--- config.mk ---
export PLATFORM = asap7
export DESIGN_NAME = reservation_station
export DESIGN_NICKNAME = d
export VERILOG_FILES = /design/src/rtl/rs_pkg.sv /design/src/rtl/rs_age_select.sv /design/src/rtl/reservation_station.sv
export SDC_FILE = /design/constraint.sdc
export NUM_CORES = 2
export LEC_CHECK = 0
export ABC_AREA = 1
export BUFFER_PORTS_ARGS = -buffer_cell BUFx4_ASAP7_75t_R
export CORE_ASPECT_RATIO = 0.75
export CORE_MARGIN = 2
export CORE_UTILIZATION = 40
export CORNER = BC
export CTS_CLUSTER_SIZE = 25
export DETAILED_ROUTE_END_ITERATION = 7
export PLACE_DENSITY = 0.6
export SYNTH_ARGS = -nofsm -noshare
export SYNTH_HDL_FRONTEND = slang
export SYNTH_SLANG_ARGS = --single-unit
export TNS_END_PERCENT = 30
--- constraint.sdc ---
# times in ps, capacitances in fF
create_clock -name clk_in -period 4550 [get_ports clk_in]
set_clock_uncertainty 10 [all_clocks]
set_input_delay 227.5 -clock clk_in [delete_from_list [all_inputs] [get_ports clk_in]]
set_output_delay 227.5 -clock clk_in [all_outputs]
set_load 2 [all_outputs]
--- src/rtl/rs_pkg.sv ---
// Shared constants and default-configuration types for the Tomasulo reservation station.
// rs_entry_t shows the entry layout at default widths; the top re-declares it with its own parameters.
package rs_pkg;
    localparam int ENTRIES_DEF = 8;
    localparam int CDB_N_DEF   = 2;
    localparam int DATA_W_DEF  = 32;
    localparam int ROB_W_DEF   = 4;
    localparam int OP_W_DEF    = 6;
    localparam int PC_W_DEF    = 32;

    // Tag value meaning "operand already present"
    localparam int ROB_NULL = 0;

    typedef struct packed {
        logic                  busy;
        logic [OP_W_DEF-1:0]   op;
        logic [ROB_W_DEF-1:0]  qj;
        logic [DATA_W_DEF-1:0] vj;
        logic [ROB_W_DEF-1:0]  qk;
        logic [DATA_W_DEF-1:0] vk;
        logic [ROB_W_DEF-1:0]  dest;
        logic [PC_W_DEF-1:0]   pc;
    } rs_entry_t;
endpackage

--- src/rtl/rs_age_select.sv ---
// Age matrix tracking allocation order of station entries, plus a one-hot pick of the oldest ready entry.
// Pick is combinational from the registered matrix; matrix updates only when en_in is high.
module rs_age_select
    import rs_pkg::*;
#(
    parameter int ENTRIES = ENTRIES_DEF
) (
    input  logic               clk_in,
    input  logic               rst_in,
    input  logic               en_in,
    input  logic               flush_in,
    input  logic [ENTRIES-1:0] busy_in,
    input  logic [ENTRIES-1:0] alloc_in,
    input  logic [ENTRIES-1:0] free_in,
    input  logic [ENTRIES-1:0] ready_in,
    output logic [ENTRIES-1:0] pick_out
);
    // older_q[i][j] set: entry i was allocated before entry j (both still busy)
    logic [ENTRIES-1:0][ENTRIES-1:0] older_q, older_d;

    always_comb begin
        older_d = older_q;
        if (flush_in) begin
            older_d = '0;
        end else begin
            for (int i = 0; i < ENTRIES; i++) begin
                for (int j = 0; j < ENTRIES; j++) begin
                    if (free_in[i] || free_in[j]) older_d[i][j] = 1'b0;
                    if (alloc_in[j]) older_d[i][j] = busy_in[i] & ~free_in[i];
                    if (alloc_in[i]) older_d[i][j] = 1'b0;
                end
            end
        end
    end

    always_comb begin
        pick_out = ready_in;
        for (int i = 0; i < ENTRIES; i++) begin
            for (int j = 0; j < ENTRIES; j++) begin
                if (ready_in[j] && older_q[j][i]) pick_out[i] = 1'b0;
            end
        end
    end

    always_ff @(posedge clk_in or posedge rst_in) begin
        if (rst_in) begin
            older_q <= '0;
        end else if (en_in) begin
            older_q <= older_d;
        end
    end
endmodule

--- src/rtl/reservation_station.sv ---
// Tomasulo reservation station: captures operands from CDB ports, issues oldest ready entry via one output register.
// Dispatch-to-valid is 2 cycles; output holds while valid & !rs_alu_rdy_in; rdy_in low freezes everything.
module reservation_station
    import rs_pkg::*;
#(
    parameter int ENTRIES = ENTRIES_DEF,
    parameter int CDB_N   = CDB_N_DEF,
    parameter int DATA_W  = DATA_W_DEF,
    parameter int ROB_W   = ROB_W_DEF,
    parameter int OP_W    = OP_W_DEF,
    parameter int PC_W    = PC_W_DEF
) (
    input  logic                  clk_in,
    input  logic                  rst_in,
    input  logic                  rdy_in,
    output logic                  rs_instqueue_rdy_out,
    input  logic                  dispatcher_rs_en_in,
    input  logic [OP_W-1:0]       dispatcher_rs_op_in,
    input  logic [ROB_W-1:0]      dispatcher_rs_qj_in,
    input  logic [ROB_W-1:0]      dispatcher_rs_qk_in,
    input  logic [DATA_W-1:0]     dispatcher_rs_vj_in,
    input  logic [DATA_W-1:0]     dispatcher_rs_vk_in,
    input  logic [ROB_W-1:0]      dispatcher_rs_dest_in,
    input  logic [PC_W-1:0]       dispatcher_rs_pc_in,
    input  logic                  rob_rs_rst_in,
    input  logic [CDB_N-1:0]      cdb_rs_en_in,
    input  logic [CDB_N*ROB_W-1:0]  cdb_rs_b_in,
    input  logic [CDB_N*DATA_W-1:0] cdb_rs_result_in,
    output logic                  rs_alu_valid_out,
    input  logic                  rs_alu_rdy_in,
    output logic [OP_W-1:0]       rs_alu_op_out,
    output logic [DATA_W-1:0]     rs_alu_vj_out,
    output logic [DATA_W-1:0]     rs_alu_vk_out,
    output logic [ROB_W-1:0]      rs_alu_dest_out,
    output logic [PC_W-1:0]       rs_alu_pc_out
);
    typedef struct packed {
        logic              busy;
        logic [OP_W-1:0]   op;
        logic [ROB_W-1:0]  qj;
        logic [DATA_W-1:0] vj;
        logic [ROB_W-1:0]  qk;
        logic [DATA_W-1:0] vk;
        logic [ROB_W-1:0]  dest;
        logic [PC_W-1:0]   pc;
    } entry_t;

    typedef struct packed {
        logic              vld;
        logic [OP_W-1:0]   op;
        logic [DATA_W-1:0] vj;
        logic [DATA_W-1:0] vk;
        logic [ROB_W-1:0]  dest;
        logic [PC_W-1:0]   pc;
    } out_t;

    entry_t ent_q [ENTRIES];
    entry_t ent_d [ENTRIES];
    out_t   out_q, out_d;

    logic [ENTRIES-1:0] busy, ready, alloc_oh, pick_oh, issue_oh;
    logic               load_out;

    // Returns {tag, value}; lowest matching enabled port wins when several carry the tag
    function automatic logic [ROB_W+DATA_W-1:0] snoop(
        input logic [ROB_W-1:0]        q,
        input logic [DATA_W-1:0]       v,
        input logic [CDB_N-1:0]        en,
        input logic [CDB_N*ROB_W-1:0]  b,
        input logic [CDB_N*DATA_W-1:0] r
    );
        logic [ROB_W+DATA_W-1:0] res;
        res = {q, v};
        for (int p = CDB_N-1; p >= 0; p--) begin
            if (q != ROB_W'(ROB_NULL) && en[p] && b[p*ROB_W +: ROB_W] == q)
                res = {ROB_W'(ROB_NULL), r[p*DATA_W +: DATA_W]};
        end
        return res;
    endfunction

    always_comb begin
        for (int i = 0; i < ENTRIES; i++) begin
            busy[i]  = ent_q[i].busy;
            ready[i] = ent_q[i].busy && ent_q[i].qj == ROB_W'(ROB_NULL)
                                     && ent_q[i].qk == ROB_W'(ROB_NULL);
        end
    end

    always_comb begin
        alloc_oh = '0;
        for (int i = ENTRIES-1; i >= 0; i--) begin
            if (!busy[i]) begin
                alloc_oh    = '0;
                alloc_oh[i] = 1'b1;
            end
        end
        if (!dispatcher_rs_en_in || rob_rs_rst_in) alloc_oh = '0;
    end

    assign rs_instqueue_rdy_out = ~&busy;
    assign load_out = ~out_q.vld | rs_alu_rdy_in;
    assign issue_oh = load_out ? pick_oh : '0;

    rs_age_select #(.ENTRIES(ENTRIES)) u_age (
        .clk_in   (clk_in),
        .rst_in   (rst_in),
        .en_in    (rdy_in),
        .flush_in (rob_rs_rst_in),
        .busy_in  (busy),
        .alloc_in (alloc_oh),
        .free_in  (issue_oh),
        .ready_in (ready),
        .pick_out (pick_oh)
    );

    always_comb begin
        for (int i = 0; i < ENTRIES; i++) begin
            ent_d[i] = ent_q[i];
            if (rob_rs_rst_in) begin
                ent_d[i].busy = 1'b0;
            end else begin
                if (ent_q[i].busy) begin
                    {ent_d[i].qj, ent_d[i].vj} = snoop(ent_q[i].qj, ent_q[i].vj,
                                                       cdb_rs_en_in, cdb_rs_b_in, cdb_rs_result_in);
                    {ent_d[i].qk, ent_d[i].vk} = snoop(ent_q[i].qk, ent_q[i].vk,
                                                       cdb_rs_en_in, cdb_rs_b_in, cdb_rs_result_in);
                end
                if (issue_oh[i]) ent_d[i].busy = 1'b0;
                if (alloc_oh[i]) begin
                    ent_d[i].busy = 1'b1;
                    ent_d[i].op   = dispatcher_rs_op_in;
                    ent_d[i].dest = dispatcher_rs_dest_in;
                    ent_d[i].pc   = dispatcher_rs_pc_in;
                    {ent_d[i].qj, ent_d[i].vj} = snoop(dispatcher_rs_qj_in, dispatcher_rs_vj_in,
                                                       cdb_rs_en_in, cdb_rs_b_in, cdb_rs_result_in);
                    {ent_d[i].qk, ent_d[i].vk} = snoop(dispatcher_rs_qk_in, dispatcher_rs_vk_in,
                                                       cdb_rs_en_in, cdb_rs_b_in, cdb_rs_result_in);
                end
            end
        end
    end

    // Payload is kept when nothing is picked so the output only changes on a real issue
    always_comb begin
        out_d = out_q;
        if (rob_rs_rst_in) begin
            out_d.vld = 1'b0;
        end else if (load_out) begin
            out_d.vld = |pick_oh;
            for (int i = 0; i < ENTRIES; i++) begin
                if (pick_oh[i]) begin
                    out_d.op   = ent_q[i].op;
                    out_d.vj   = ent_q[i].vj;
                    out_d.vk   = ent_q[i].vk;
                    out_d.dest = ent_q[i].dest;
                    out_d.pc   = ent_q[i].pc;
                end
            end
        end
    end

    always_ff @(posedge clk_in or posedge rst_in) begin
        if (rst_in) begin
            for (int i = 0; i < ENTRIES; i++) ent_q[i] <= '0;
            out_q <= '0;
        end else if (rdy_in) begin
            ent_q <= ent_d;
            out_q <= out_d;
        end
    end

    assign rs_alu_valid_out = out_q.vld;
    assign rs_alu_op_out    = out_q.op;
    assign rs_alu_vj_out    = out_q.vj;
    assign rs_alu_vk_out    = out_q.vk;
    assign rs_alu_dest_out  = out_q.dest;
    assign rs_alu_pc_out    = out_q.pc;
endmodule

==> flow_metrics.env <==
export IMPL_status="finished clean"
export IMPL_cp_required_ps=4605
export IMPL_crit_path_max_fanout=37
export IMPL_clockRootBuffer="BUFx16f"
export IMPL_place_gp_congestion=0.6048
export IMPL_ff2ff_path_depth=12
export IMPL_ys_seq_area_share_pct=36.67
export IMPL_ioPinCount=302
export IMPL_max_stage_delay_ps=71
export IMPL_max_slew_margin_pct=3.210
export IMPL_tightest_slew_ps=309.7
export IMPL_postCtsSetupBuffers=0
export IMPL_peakVddDrop_uv=473.4
export IMPL_dr_pass1_iters=7
export IMPL_rrSetupSlack_ps=3913
export IMPL_fin_nets=9508
export IMPL_cts_sinks=1083
export IMPL_clk_insertion_delay_late_ps=90
export IMPL_power_leakage_uw=0.6646
export IMPL_rsz0062_at_grt="false"
export IMPL_die_area_sq_um=3243
export IMPL_setup_viol=0
export IMPL_vias_per_cell=8.831
export IMPL_die_h_um=49.82
export IMPL_cpMaxStageDelayCell="AND3x2"
export IMPL_drv_slew=0
export IMPL_postSynthCellCount=8539
export IMPL_r2r_end="rs_alu_vj_out[23]"
export IMPL_cts_max_path_buffers=3
export IMPL_grt_pass1_wl_um=51170
export IMPL_fin_crit_sh_pct=15.18
export IMPL_final_cell_mix="NAND2x1, NOR2x1, DFFASRHQNx1, TIEHIx1, AO21x1"
export IMPL_drtAntennaViolNets=0
export IMPL_p_total_uw=1039
export IMPL_drt_iter0_drc=2113
export IMPL_dpl_hpwl_um=23850
export IMPL_cp_cell_sequence="BUFx4 -> INVx3 -> NAND2x1 -> INVx1 -> AND3x2 -> AND2x2 -> INVx1 -> OA21x2 -> BUFx3 -> NOR2x1 -> AOI22x1"
export IMPL_max_freq_ghz=1.448
export IMPL_portBuffers=301
export IMPL_ys_ff_latch=1083
export IMPL_maxCapViolCount=0
export IMPL_hold_violations=0
export IMPL_postCtsHoldBufs=0
export IMPL_netlist_area_sq_um=1120
export IMPL_drc=0
export IMPL_via_count=87195
export IMPL_std_cell_rows=169
export IMPL_hold_depth=1
export IMPL_path_buf_inv=5
export IMPL_synthToLayoutAreaGrowth_pct=7.377
export IMPL_grt_usage_pct=13.13
export IMPL_final_common_cell="NAND2x1"
export IMPL_arrival_ps=746
export IMPL_cp_start_kind="primary input"
export IMPL_ctsResizeCount=0
export IMPL_end_kind="register"
export IMPL_path_common_cell="INVx1"
export IMPL_ctsHtreeMaxLevel=2
export IMPL_critPathKind="primary input to register"
export IMPL_synth_cell_type_count=39
export IMPL_yosysWarnings=1
export IMPL_routed_wirelength_um=37040
export IMPL_syn_area_per_cell_sq_um=0.1311
export IMPL_hold_end="u_age.older_q[40]"
export IMPL_period_minus_slack_ps=690.7
export IMPL_grt_ovfl_total=0
export IMPL_path_clk_slew_ps=14
export IMPL_drive_above_1_share_pct=15.49
export IMPL_diodes=0
export IMPL_cts_made_buffers=60
export IMPL_cts_tree="built"
export IMPL_grt_pass1_vias=72832
export IMPL_start_util_pct=40.21
export IMPL_p_per_area_nw_per_um2=863.8
export IMPL_wl_per_cell_um=3.751
export IMPL_grt_max_degree=108
export IMPL_min_from="u_age.older_q[40]"
export IMPL_setup_tns_ps=0
export IMPL_die_x_um=65.09
export IMPL_worstHoldPathType="register to register"
export IMPL_core_area_sq_um=2784
export IMPL_crit_family="simple AND/OR/NAND/NOR gates"
export IMPL_final_util_pct=43.18
export IMPL_reg2reg_from="busy[0]"
## through the flow
| step | cells | setup WS [ps] | hold slack [ps] | area (sq um) |
|---|---|---|---|---|
| floorplan | 9621 | 2215 | 25.66 | 1167 |
| global placement | 9757 | 3801 | 27.10 | 1168 |
| detailed placement | 9760 | 3802 | 27.25 | 1169 |
| CTS | 9873 | 3902 | 27.90 | 1202 |
| global route | 9874 | 3867 | 29.71 | 1202 |
| finish | 9874 | 3859 | 28.06 | 1202 |
## report_power, final
part,leakage [uW],switching [uW],internal (uW)
combinational,0.504,165,133
clock,0.0332,146,204
sequential,0.128,36.7,353
total,0.665,347,691
## layer usage
layer | track usage [%] | vias up | wire [um]
M5 | 3.270 | 21 | 1498
M6 | 0.1556 | 5 | 59
M1 | - | 28816 | -
M7 | 0.1392 | - | 45
M3 | 24.73 | 7623 | 16610
M4 | 4.872 | 728 | 5506
M2 | 31.51 | 50002 | 13310
## cells by family after synthesis
family / Yosys count / share of synthesized area [%]
flip-flops: 1083 / 36.67
XOR/XNOR: 96 / 1.375
AND/OR/NAND/NOR: 3397 / 28.28
buffers and inverters: 1356 / 7.477
AO/OA/AOI/OAI: 2606 / 26.20
other: 1 / 0.003906
## cell usage after synthesis (all sizes together)
cell,number,share of area [%]
OR5,19,0.20
AND4,6,0.055
OR4,11,0.10
OR2,3,0.023
AOI21,392,4.1
AND5,3,0.031
AO22,47,0.55
AO21,686,5.4
XNOR2,39,0.56
NOR3,12,0.20
OR3,11,0.086
AO32,2,0.021
NAND3,235,3.4
OA21,154,1.4
BUF,795,5.3
AO221,9,0.12
AND3,196,1.5
XOR2,57,0.82
OA211,450,4.7
DFFASRHQN,1083,37
OAI21,503,5.2
TIEHI,1,0.0039
INV,561,2.2
AOI22,258,3.4
AOI211,2,0.031
AND2,119,0.93
NOR2,1125,8.8
OAI22,71,0.92
NAND2,1657,13
OA22,32,0.42
## worst reg2reg max path: stages (launching register included)
cell	delay, ps
DFFASRHQNx1	86
NOR3x2	47
NAND2x2	32
OAI22x1	18
NOR2x1	15
NAND2x2	29
AND2x2	82
NAND2x1	56
INVx1	13
AOI21x1	53
BUFx6f	52
NAND2x1	111
OAI21x1	16
## flip-flops by register name, summed over array words and instances, names as in the netlist
register / cells
rs_alu_valid_out: 1
rs_alu_dest_out: 4
busy: 8
rs_alu_op_out: 6
rs_alu_vj_out: 32
rs_alu_pc_out: 32
rs_alu_vk_out: 32
u_age.older_q: 56
ent_q: 912
## worst max path at each step
stage                        startpoint         end  depth (start not counted)
after global placement    rob_rs_rst_in  ent_q[754]                         11
after global routing      rob_rs_rst_in  ent_q[753]                         11
after detailed placement  rob_rs_rst_in  ent_q[751]                         11
after floorplan                  rst_in     busy[0]                          1
final                     rob_rs_rst_in  ent_q[751]                         11
after CTS                 rob_rs_rst_in  ent_q[751]                         11
## area by class of cell
cell class / instances / area [sq um]
Clock buffer: 84 / 30.14
Multi-Input combinational cell: 6099 / 626.8
Inverter: 561 / 24.74
Tap cell: 509 / 14.84
Fill cell: 13726 / 1582
Tie cell: 1083 / 47.37
Timing Repair Buffer: 426 / 44.51
Sequential cell: 1083 / 410.5
Clock inverter: 29 / 3.295
Power figures use the tool's default switching activity.
